==> config.mk <==
export PLATFORM = asap7
export DESIGN_NAME = priority_encoder_arb
export DESIGN_NICKNAME = d
export VERILOG_FILES = /design/src/rtl/priority_encoder_arb_pkg.sv /design/src/rtl/priority_encoder_n.sv /design/src/rtl/priority_encoder_arb.sv
export SDC_FILE = /design/constraint.sdc
export NUM_CORES = 1
export LEC_CHECK = 0
export BUFFER_PORTS_ARGS = -buffer_cell BUFx2_ASAP7_75t_R
export CAP_MARGIN = 20
export CORE_MARGIN = 1
export CORE_UTILIZATION = 53
export CORNER = WC
export DETAILED_ROUTE_END_ITERATION = 8
export GPL_TIMING_DRIVEN = 0
export PLACE_DENSITY = 0.83
export REMOVE_ABC_BUFFERS = 1
export SYNTH_ARGS = -nofsm -noshare
export SYNTH_HDL_FRONTEND = slang
export SYNTH_SLANG_ARGS = --single-unit
==> constraint.sdc <==
# times in ps, capacitances in fF
create_clock -name clk -period 634 [get_ports clk]
set_input_delay 31.7 -clock clk [delete_from_list [all_inputs] [get_ports clk]]
set_output_delay 31.7 -clock clk [all_outputs]
set_load 2 [all_outputs]
==> src/rtl/priority_encoder_arb_pkg.sv <==
// Shared types and constants for the registered priority encoder / arbiter.
// Holds the mode encodings, the FSM state type and a constant-width helper.
package prio_enc_pkg;

  localparam logic MODE_FIXED = 1'b0;
  localparam logic MODE_RR    = 1'b1;

  typedef enum logic {
    IDLE    = 1'b0,
    PRESENT = 1'b1
  } state_e;

  function automatic int clog2(input int value);
    int r;
    r = 0;
    while ((1 << r) < value) begin
      r = r + 1;
    end
    return r;
  endfunction

endpackage

==> src/rtl/priority_encoder_n.sv <==
// Combinational N-input priority encoder: the highest set index wins.
// gs flags that at least one input is set; enc is 0 when none is.
module priority_encoder_n
  import prio_enc_pkg::*;
#(
  parameter  int N = 32,
  localparam int W = clog2(N)
) (
  input  logic [N-1:0] dec,
  output logic [W-1:0] enc,
  output logic         gs
);

  // Ascending scan so the last (highest) set bit overwrites earlier hits.
  always_comb begin
    enc = '0;
    gs  = 1'b0;
    for (int i = 0; i < N; i++) begin
      enc = dec[i] ? W'(i) : enc;
      gs  = gs | dec[i];
    end
  end

endmodule

==> src/rtl/priority_encoder_arb.sv <==
// Registered request funnel: pending latch, enable mask, fixed-priority or
// round-robin winner selection, presented on a valid/ready output.
module priority_encoder_arb
  import prio_enc_pkg::*;
#(
  parameter  int N = 32,
  localparam int W = clog2(N)
) (
  input  logic         clk,
  input  logic         rst_n,
  input  logic [N-1:0] req_i,
  input  logic [N-1:0] mask_i,
  input  logic [N-1:0] clr_i,
  input  logic         rr_mode_i,
  output logic         out_valid_o,
  input  logic         out_ready_i,
  output logic [W-1:0] out_idx_o,
  output logic [N-1:0] pending_o,
  output logic         any_o
);

  state_e         state_q;
  logic [N-1:0]   pending_q;
  logic [N-1:0]   pending_d;
  logic           out_valid_q;
  logic [W-1:0]   out_idx_q;
  logic [W-1:0]   ptr_q;
  logic           mode_q;

  logic [N-1:0]   cand_s;
  logic [N-1:0]   below_s;
  logic [N-1:0]   acc_s;
  logic [W-1:0]   enc_lo_s;
  logic [W-1:0]   enc_all_s;
  logic [W-1:0]   win_s;
  logic           gs_lo_s;
  logic           gs_all_s;

  assign cand_s = pending_q & mask_i;

  // Channels strictly below the round-robin pointer.
  always_comb begin
    below_s = '0;
    for (int i = 0; i < N; i++) begin
      below_s[i] = (i < int'(ptr_q));
    end
  end

  // One-hot of the index being accepted this cycle.
  always_comb begin
    if (out_valid_q && out_ready_i) begin
      acc_s = {{(N-1){1'b0}}, 1'b1} << out_idx_q;
    end else begin
      acc_s = '0;
    end
  end

  // A fresh request survives its own accept; a clear beats everything.
  assign pending_d = ((pending_q & ~acc_s) | req_i) & ~clr_i;

  priority_encoder_n #(.N(N)) u_enc_lo (
    .dec (cand_s & below_s),
    .enc (enc_lo_s),
    .gs  (gs_lo_s)
  );

  priority_encoder_n #(.N(N)) u_enc_all (
    .dec (cand_s),
    .enc (enc_all_s),
    .gs  (gs_all_s)
  );

  // Round-robin falls back to the overall winner when nothing sits below ptr.
  always_comb begin
    if ((rr_mode_i == MODE_RR) && gs_lo_s) begin
      win_s = enc_lo_s;
    end else begin
      win_s = enc_all_s;
    end
  end

  // Pending register plus the grant FSM with its registered outputs.
  always_ff @(posedge clk or negedge rst_n) begin
    if (!rst_n) begin
      state_q     <= IDLE;
      pending_q   <= '0;
      out_valid_q <= 1'b0;
      out_idx_q   <= '0;
      ptr_q       <= '0;
      mode_q      <= MODE_FIXED;
    end else begin
      pending_q <= pending_d;
      case (state_q)
        IDLE: begin
          if (gs_all_s) begin
            out_idx_q   <= win_s;
            out_valid_q <= 1'b1;
            mode_q      <= rr_mode_i;
            state_q     <= PRESENT;
          end else begin
            out_valid_q <= 1'b0;
          end
        end
        PRESENT: begin
          if (out_ready_i) begin
            out_valid_q <= 1'b0;
            state_q     <= IDLE;
            if (mode_q == MODE_RR) begin
              ptr_q <= out_idx_q;
            end
          end
        end
        default: begin
          out_valid_q <= 1'b0;
          state_q     <= IDLE;
        end
      endcase
    end
  end

  assign out_valid_o = out_valid_q;
  assign out_idx_o   = out_idx_q;
  assign pending_o   = pending_q;
  assign any_o       = |cand_s;

endmodule
==> summary.md, run 1 <==
| Metric | Value |
|---|---|
| Largest family of logic cells by synthesized area | `simple AND/OR/NAND/NOR gates` |
| Hold depth | `5` |
| Residual DRC | `0` |
| Syn-to-layout area delta | `47.25%` |
| Fin. Hold Viols | `0` |
| Cells after Synth | `480` |
| Max cap viols | `0` |
| Clock buffer count from CTS | `5` |
| Register area share after synthesis | `30.54%` |
| Final setup margin | `-12.32 ps` |
| Count of final setup violators | `2` |
| Wirelength, routed | `1746 um` |
| Post-synth top area share | `a little under a third` |
| #FFs+latches synth | `45` |
| Multi-input gate area | `32.59 um2` |
| Clock Path Buffers | `2` |
| Yosys cell types | `36` |
| Initial core utilization | `about 55%` |
| Global-route wire length before repair | `2660 um` |
| Warnings from Yosys | `1` |
| IO Count | `139` |
| M3 WL | `roughly 890 um` |
| Clk sink count | `45` |
| WL M4 | `between 200 and 300 um` |
| Post-synth ARST share | `100.0%` |
| Leakage | `~850 nW` |
| Fillcell total | `485` |
| Clk_skew | `~12 ps` |
| CTS H-tree lvls | `2` |
| Fin. max-slew vios | `0` |
| Compound-gate portion of the synthesized area | `~29%` |
| Clock root cell | `BUFx2` |
| Routed WL per cell | `~1.9 um` |
| Post-synthesis simple-gate area fraction | `29.24%` |
| DRT antenna net count | `0` |
| Fmax achieved | `roughly 1500 MHz` |
| Overflow left after global routing | `0` |
| Final HPWL DP | `around 1200 um` |
| Worst IR Drop VDD | `~2200 uV` |
| Ys flop type | `DFFASRHQNx1` |
| Width of the die | `12.27 um` |
| Synth top area cells | `DFFASRHQNx1 (31%), INVx1 (7.3%), AO21x1 (7.2%)` |
| Switching Share | `about 42%` |
| GP Congestion | `roughly 0.61` |
| Max_slew headroom | `62.73%` |
| Vias per inst | `6.730` |
| Period Utilization, post-route | `101.9%` |
| CTS tree | `built` |
| Vias in the first global route | `5670` |
| Later-pin clock latency in the skew report | `91 ps` |
| Clock share of power | `12.7%` |
| Final #Nets | `about 930` |
| Worst hold path type | `in -> reg` |
| Synth top cells by count | `INVx1 (93), AO21x1 (46), DFFASRHQNx1 (45), NAND2x1 (45)` |
| Tot GR Track Use | `about 14%` |
| Worst R2R Path Depth | `12` |
| WS Path Type | `reg -> reg` |
| Yosys top cell by area | `DFFASRHQNx1` |
| Cell Area, Synth | `between 50 and 60 um2` |
| Die Ht | `12.27 um` |
| DR pass1 iterations | `4` |
| Vias | `around 6100` |
| Row Count | `37` |
| Worst-path clk slew | `76 ps` |
| Non-Filler Instances | `900` |
| Worst setup EP type | `flop` |
| Syn Area/Cell | `between 0.1 and 0.15 um2` |
| Combinational power share | `61.5%` |
| Share of cells above drive strength 1 | `49.76%` |
| CP startpoint kind | `flop` |
| Reg power frac | `25.8%` |
| Register area | `between 15 and 20 um2` |
| Slew @ Worst Pin | `around 120 ps` |
| Largest net degree at the start of global routing | `between 40 and 50` |
| Pre-CTS setup slack | `-148.4 ps` |
| Crit path arrival time | `roughly 740 ps` |
| RSZ-0062 raised after global routing | `yes` |
| Ant. Diodes | `0` |
| Tmin final | `~650 ps` |
| Power per cell area | `3485 nW/um2` |
| Sw Pwr | `121.7 uW` |
| Crit path max fanout | `5` |
| Core box area | `a little over 100 um2` |
| Iteration-0 DRC Markers | `~70` |
| Outcome | `complete, but fails checks` |
| Critical Path RT | `~720 ps` |
| Die ar. | `between 150 and 200 um2` |
| Most common cell in the netlist | `INVx1` |
| XOR/XNOR Fraction of Synth Area | `0%` |
| Violated checks | `setup timing` |
| P_int | `about 160 uW` |
| Post-Place Cells | `slightly above 700` |
| Length of routed wiring on M2 | `around 510 um` |
| Port Buffers | `about 140` |
| Adder-cell share of the synthesized area | `0%` |
final cells by class:
class | instances | area share, %
clock inverter | 2 | 0.5141
clock buffer | 6 | 0.6559
inverter | 98 | 5.300
sequential | 45 | 20.74
multi-input combinational | 322 | 39.62
tie | 45 | 2.393
timing repair buffer | 308 | 28.15
tap | 74 | 2.624
worst paths after layout:
path                                            end                     from  slack, ps
setup / recovery           out_idx_o[1]$_DFFE_PN0P_     ptr_q[1]$_DFFE_PN0P_        -12
hold / removal               pending_o[4]$_DFF_PN0_                 req_i[4]          4
setup reg to reg           out_idx_o[1]$_DFFE_PN0P_     ptr_q[1]$_DFFE_PN0P_        -12
hold reg to reg             out_valid_o$_DFFE_PN0P_  out_valid_o$_DFFE_PN0P_        100
max in group asynchronous   pending_o[23]$_DFF_PN0_                    rst_n        541
min in group asynchronous      ptr_q[1]$_DFFE_PN0P_                    rst_n         14
power groups by stage:
stage | clock network, mW | registers, mW | logic, mW
floorplan | 0 | 0.0837 | 0.0958
global placement | 0 | 0.0878 | 0.125
detailed placement | 0 | 0.0883 | 0.126
CTS | 0.0369 | 0.0735 | 0.166
global route | 0.0385 | 0.0744 | 0.182
finish | 0.0365 | 0.0738 | 0.176
layout by cell type (no fill, tap or decap), drive strengths merged, types with 2 or more instances in the layout:
cell	n
DFFASRHQN	45
OA222	3
AOI21	29
OR2	10
OAI21	6
OA22	2
OA21	26
NOR2	14
AO221	6
BUF	314
OR4	12
AOI22	2
AO22	4
AND3	25
AOI211	4
OA211	13
TIEHI	45
NOR3	3
AO21	46
INV	99
NAND2	47
AO32	4
AND4	12
AND2	30
OR3	21
metal layers:
layer  track usage [%]  share of wire (%)
M2               27.48                 29
M3               30.50                 51
M4               4.839                 15
M5               3.326                4.9
M6                   0                  0
M7                   0                  0
cell families after synthesis:
kind of cell | count (synthesis)
compound gates | 146
buf+inv | 112
flops | 45
other cells | 1
simple gates | 176
per-stage QoR:
step / total power [mW] / hold slack (ps) / util, % / cell area, um2 / TNS, ps
global placement: 0.2123 / 44.80 / 66.81 / 68.12 / -507.3
floorplan: 0.1795 / 3.452 / - / 55.90 / -192.7
detailed placement: 0.2139 / 45.53 / 66.81 / 68.12 / -547.0
finish: 0.2866 / 4.098 / 80.67 / 82.25 / -17.52
CTS: 0.2760 / 0.5358 / 78.66 / 80.20 / 0
global route: 0.2945 / 1.086 / 80.67 / 82.25 / -23.69
flip-flops by register name, indices dropped and copies added, names as in the netlist:
name / count
mode_q: 1
out_idx_o: 5
out_valid_o: 1
pending_o: 32
ptr_q: 5
state_q: 1
worst max-delay path, cell delays in order (launching register included):
cell         delay, ps
DFFASRHQNx1        133
BUFx3               51
BUFx3               31
OA211x2             47
OR3x1               48
AND2x2              37
AO221x1             50
AO21x1              39
AO21x1              34
AO21x1              32
AO32x1              45
OA211x2             50
OA222x2             47
timing repair:
item | 4_1_cts | 5_1_grt
hold endpoints to repair | 35 | 20
setup buffers | 20 | 12
pin swaps | 0 | 11
resized for setup | 0 | 3
hold buffers | 127 | 9
setup endpoints to repair | 5 | 3
(Power assumes the default switching activity.)
==> inputs of run 2 (changes only) <==
- REMOVE_ABC_BUFFERS: 1 -> default
==> summary.md, run 2 (synthesized netlist as in run 1, its figures left out) <==
| Metric | Value |
|---|---|
| Die Ht | `about 12 um` |
| IO Count | `between 100 and 150` |
| Max cap viols | `0` |
| Worst hold path type | `in -> async` |
| Vias in the first global route | `between 5000 and 6000` |
| Tot GR Track Use | `about 14%` |
| CTS tree | `built` |
| Register area | `around 17 um2` |
| Row Count | `37` |
| Most frequent cells in the layout | `BUFx2 (293), INVx1 (93), AO21x1 (46)` |
| Crit path max fanout | `6` |
| CP startpoint kind | `flop` |
| Largest net degree at the start of global routing | `46` |
| Vias per inst | `just under 7` |
| Wirelength, routed | `around 1900 um` |
| Combinational power share | `between 60% and 70%` |
| Die ar. | `150.4 um2` |
| Clock share of power | `roughly 11%` |
| Final HPWL DP | `approximately 1300 um` |
| Syn-to-layout area delta | `46.20%` |
| Period Utilization, post-route | `99.21%` |
| CTS H-tree lvls | `2` |
| Width of the die | `approximately 12 um` |
| Iteration-0 DRC Markers | `163` |
| Worst IR Drop VDD | `3076 uV` |
| Fin. max-slew vios | `0` |
| Max_slew headroom | `around 58%` |
| Tmin final | `629.0 ps` |
| Worst-path clk slew | `71 ps` |
| DRT antenna net count | `0` |
| Final #Nets | `916` |
| Switching Share | `roughly 43%` |
| Share of cells above drive strength 1 | `48.96%` |
| Initial core utilization | `around 55%` |
| Global-route wire length before repair | `around 2800 um` |
| Crit path arrival time | `~700 ps` |
| Reg power frac | `around a quarter` |
| Clock Path Buffers | `2` |
| Later-pin clock latency in the skew report | `between 80 and 90 ps` |
| Max reg flops | `32` |
| Fin. Hold Viols | `0` |
| Worst R2R Path Depth | `11` |
| Power per cell area | `3478 nW/um2` |
| Critical Path RT | `around 700 ps` |
| Commonest non-fill, non-tap cell in the layout | `BUFx2` |
| Slew @ Worst Pin | `~130 ps` |
| DR pass1 iterations | `4` |
| Fmax achieved | `between 1500 and 2000 MHz` |
| Ant. Diodes | `0` |
| Vias | `roughly 6200` |
| Overflow left after global routing | `0` |
| Port Buffers | `between 100 and 150` |
| Routed WL per cell | `~2.1 um` |
| Sw Pwr | `approximately 120 uW` |
| Multi-input gate area | `32.51 um2` |
| Fillcell total | `431` |
| Setup TNS | `0 ps` |
| Core box area | `102.0 um2` |
| Worst setup EP type | `flop` |
| P_int | `161.3 uW` |
| Total Power | `~280 uW` |
| Count of final setup violators | `0` |
| Leakage | `roughly 850 nW` |
| Clk_skew | `around 10 ps` |
| Outcome | `complete, no violations` |
| Clk sink count | `45` |
| Residual DRC | `0` |
| WS Path Type | `reg -> reg` |
| GP Congestion | `~0.67` |
| Clock buffer count from CTS | `5` |
| Clock root cell | `BUFx2` |
==> run 2: changes by cell type in the layout (fill, tap and decap cells not counted), sizes merged <==
cell | before | now
BUF | 314 | 305
CKINVDC | 1 | 0
INV | 99 | 100
==> run 2: critical path, stage by stage, from the launching register on <==
cell and delay [ps]:
DFFASRHQNx1 134, BUFx6f 49, NOR3x2 17, OA211x2 56
OR4x1 72, INVx2 18, NAND2x1 20, OR4x1 62
OA21x2 49, OA211x2 57, OR3x1 50, OAI21x1 14
==> run 2: metrics by stage <==
| stage | area [um2] | hold slack, ps | util (%) | instances | worst slack, ps |
|---|---|---|---|---|---|
| floorplan | 57.78 | 3.452 | - | 524 | 30.60 |
| global placement | 70.00 | 44.95 | 68.65 | 736 | 2.459 |
| detailed placement | 70.00 | 45.25 | 68.65 | 736 | 1.780 |
| CTS | 80.12 | 3.177 | 78.58 | 874 | 3.074 |
| global route | 81.66 | 2.148 | 80.09 | 891 | -8.018 |
| finish | 81.66 | 3.222 | 80.09 | 891 | 4.996 |
==> run 2: final timing paths <==
kind,from,end,slack [ps]
hold reg to reg,out_valid_o$_DFFE_PN0P_,out_valid_o$_DFFE_PN0P_,99
max in group asynchronous,rst_n,pending_o[3]$_DFF_PN0_,527
hold / removal,rst_n,pending_o[23]$_DFF_PN0_,3
setup / recovery,ptr_q[1]$_DFFE_PN0P_,out_idx_o[2]$_DFFE_PN0P_,5
setup reg to reg,ptr_q[1]$_DFFE_PN0P_,out_idx_o[2]$_DFFE_PN0P_,5
min in group clk,req_i[16],pending_o[16]$_DFF_PN0_,6
==> run 2: layout make-up <==
class                      count  share of cell area, %
multi-input combinational    322                  39.81
clock buffer                   6                 0.5356
buffer                        14                  2.303
sequential                    45                  20.89
inverter                      98                  5.338
clock inverter                 2                 0.2142
tap                           74                  2.642
tie                           45                  2.410
timing repair buffer         285                  25.85
==> run 2: power by group through the flow <==
stage | logic, mW | registers [mW] | clock network [mW]
floorplan | 0.123 | 0.0705 | 0
global placement | 0.156 | 0.0714 | 0
detailed placement | 0.157 | 0.0716 | 0
CTS | 0.170 | 0.0699 | 0.0319
global route | 0.187 | 0.0704 | 0.0335
finish | 0.182 | 0.0698 | 0.0320
==> run 2: timing repair <==
action                                  CTS  global route
pin swaps                                 0             7
cloned                                    0             1
endpoints found under the setup margin    1             1
hold buffers                            128             2
hold endpoints to repair                 38             8
setup buffers                             2            12
gates resized for setup                   1             2
==> run 2: layer usage <==
| layer | GRT usage, % | up-vias | routed length [um] |
|---|---|---|---|
| M1 | - | 2256 | - |
| M2 | 28.18 | 3119 | 524 |
| M3 | 31.11 | 641 | 941 |
| M4 | 4.547 | 140 | 260 |
| M5 | 6.075 | 0 | 128 |
| M6 | 0 | 0 | 0 |
| M7 | 0 | - | 0 |
==> inputs of run 3 (changes only) <==
- clock period: 634 -> 712 ps (I/O delays scaled with it)
==> summary.md, run 3 (synthesized netlist as in run 1, its figures left out) <==
| Metric | Value |
|---|---|
| Outcome | `complete, no violations` |
| Iteration-0 DRC Markers | `approximately 150` |
| Most frequent cells in the layout | `BUFx2 (280), INVx1 (93), AO21x1 (46)` |
| DRT antenna net count | `0` |
| Routed WL per cell | `around 2.1 um` |
| Largest net degree at the start of global routing | `46` |
| WL M4 | `approximately 280 um` |
| M3 WL | `roughly 960 um` |
| Overflow left after global routing | `0` |
| Commonest non-fill, non-tap cell in the layout | `BUFx2` |
| Max reg flops | `32` |
| P_int | `139.0 uW` |
| CP startpoint kind | `flop` |
| Slew @ Worst Pin | `~130 ps` |
| Worst IR Drop VDD | `2336 uV` |
| Crit path buffers/inverters | `2` |
| WS Path Type | `reg -> reg` |
| Worst Hold Margin | `9.455 ps` |
| Max_slew headroom | `60.39%` |
| Syn-to-layout area delta | `44.45%` |
| Ant. Diodes | `0` |
| Crit path arrival time | `711 ps` |
| Worst-path clk slew | `74 ps` |
| Fmax achieved | `between 1500 and 2000 MHz` |
| Fin. Hold Viols | `0` |
| Wirelength, routed | `approximately 1900 um` |
| Initial core utilization | `between 50% and 60%` |
| Post-cts resize count | `0` |
| Share of cells above drive strength 1 | `48.07%` |
| Length of routed wiring on M2 | `517 um` |
| Period Utilization, post-route | `91.99%` |
| Final #Nets | `about 900` |
| Critical Path RT | `about 770 ps` |
| CTS H-tree lvls | `2` |
| Clock root cell | `BUFx2` |
| DR pass1 iterations | `4` |
| CTS tree | `built` |
| Clock buffer count from CTS | `5` |
| Sw Pwr | `approximately 110 uW` |
| Max cap viols | `0` |
| Power per cell area | `3055 nW/um2` |
| Port Buffers | `between 100 and 150` |
| Die Ht | `between 10 and 15 um` |
| Setup TNS | `0 ps` |
| Core box area | `102.0 um2` |
| Combinational power share | `63.0%` |
| Tmin final | `654.9 ps` |
| Global-route wire length before repair | `between 2000 and 3000 um` |
| Residual DRC | `0` |
| Vias | `6107` |
| Vias in the first global route | `around 5700` |
| Critical Path Max Stage Delay | `between 100 and 150 ps` |
| GP Congestion | `approximately 0.67` |
| Switching Share | `43.28%` |
| Worst setup EP type | `flop` |
| Worst hold path type | `in -> reg` |
| Row Count | `37` |
| Reg power frac | `around a quarter` |
| Clk_skew | `around 13 ps` |
| Top delay family on crit path | `simple AND/OR/NAND/NOR gates` |
| Vias per inst | `about 7.0` |
| Fin. max-slew vios | `0` |
| Later-pin clock latency in the skew report | `between 80 and 90 ps` |
| Final HPWL DP | `around 1300 um` |
| Clock Path Buffers | `2` |
| Slowest CP cell | `DFFASRHQNx1` |
| Tot GR Track Use | `between 10% and 20%` |
| Width of the die | `between 10 and 15 um` |
| Clock share of power | `~12%` |
| IO Count | `139` |
| Leakage | `~830 nW` |
| Worst path cell trace | `BUFx4f > NOR3x2 > OA211x2 > OR4x1 > INVx2 > NAND2x1 > OR4x1 > OA21x2 > OA211x2 > OR3x1 > OAI21x1` |
| RSZ-0062 raised after global routing | `no` |
| Die ar. | `approximately 150 um2` |
| Count of final setup violators | `0` |
| Crit path max fanout | `10` |
| Clk sink count | `45` |
run 3: cell types whose count changed in the layout (fill, tap and decap cells not counted), sizes merged:
cell and change:
BUF -14
run 3: tightest hold or removal path, delay by kind of cell:
family                 cells  cell delay, ps
buffers and inverters      3              63
AOI/OAI and AO/OA          1              26
and+or+nand+nor            1              11
run 3: cell type report:
type | count | area (um2)
tie | 45 | 1.968
tap | 74 | 2.158
buffer | 14 | 1.881
clock inverter | 2 | 0.1750
fill | 427 | 21.27
timing repair buffer | 271 | 20.14
inverter | 98 | 4.359
multi-input combinational | 322 | 32.51
clock buffer | 6 | 0.4374
sequential | 45 | 17.06
run 3: power by group through the flow:
stage / sequential [mW] / clock, mW / combinational (mW)
finish: 0.0627 / 0.0284 / 0.155
global route: 0.0631 / 0.0299 / 0.160
CTS: 0.0624 / 0.0284 / 0.150
detailed placement: 0.0638 / 0 / 0.140
global placement: 0.0636 / 0 / 0.139
floorplan: 0.0628 / 0 / 0.110
run 3: repair_timing:
item / in CTS / in global routing
hold endpoints to repair: 35 / 46
setup buffers: 0 / 0
hold buffers: 126 / 5
setup endpoints to repair: 0 / 0
run 3: per-stage QoR:
stage | std cells | worst slack [ps] | power, mW | utilization, % | instance area [um2]
after CTS | 870 | 64.99 | 0.2409 | 78.26 | 79.80
final | 877 | 57.05 | 0.2465 | 79.14 | 80.69
after global routing | 877 | 39.81 | 0.2528 | 79.14 | 80.69
after detailed placement | 736 | 79.78 | 0.2036 | 68.65 | 70.00
after global placement | 736 | 80.46 | 0.2026 | 68.65 | 70.00
after floorplan | 524 | 108.6 | 0.1726 | - | 57.78
run 3: worst paths after layout:
path                                         start                        to  slack (ps)  cells after the start
min reg2reg                out_valid_o$_DFFE_PN0P_   out_valid_o$_DFFE_PN0P_          99                      2
min in group asynchronous                    rst_n   pending_o[22]$_DFF_PN0_          22                      5
max reg2reg                   ptr_q[1]$_DFFE_PN0P_  out_idx_o[2]$_DFFE_PN0P_          57                     11
max in group asynchronous                    rst_n  out_idx_o[3]$_DFFE_PN0P_         596                      6
max                           ptr_q[1]$_DFFE_PN0P_  out_idx_o[2]$_DFFE_PN0P_          57                     11
min                                      req_i[16]   pending_o[16]$_DFF_PN0_           9                      5
run 3: routing by layer:
layer	vias up	global-route usage (%)	part of all wire, %
M7	-	0	0
M6	0	0	0.16
M5	2	5.855	6.2
M4	110	4.547	15
M3	676	30.95	51
M2	3091	28.79	28
M1	2228	-	-
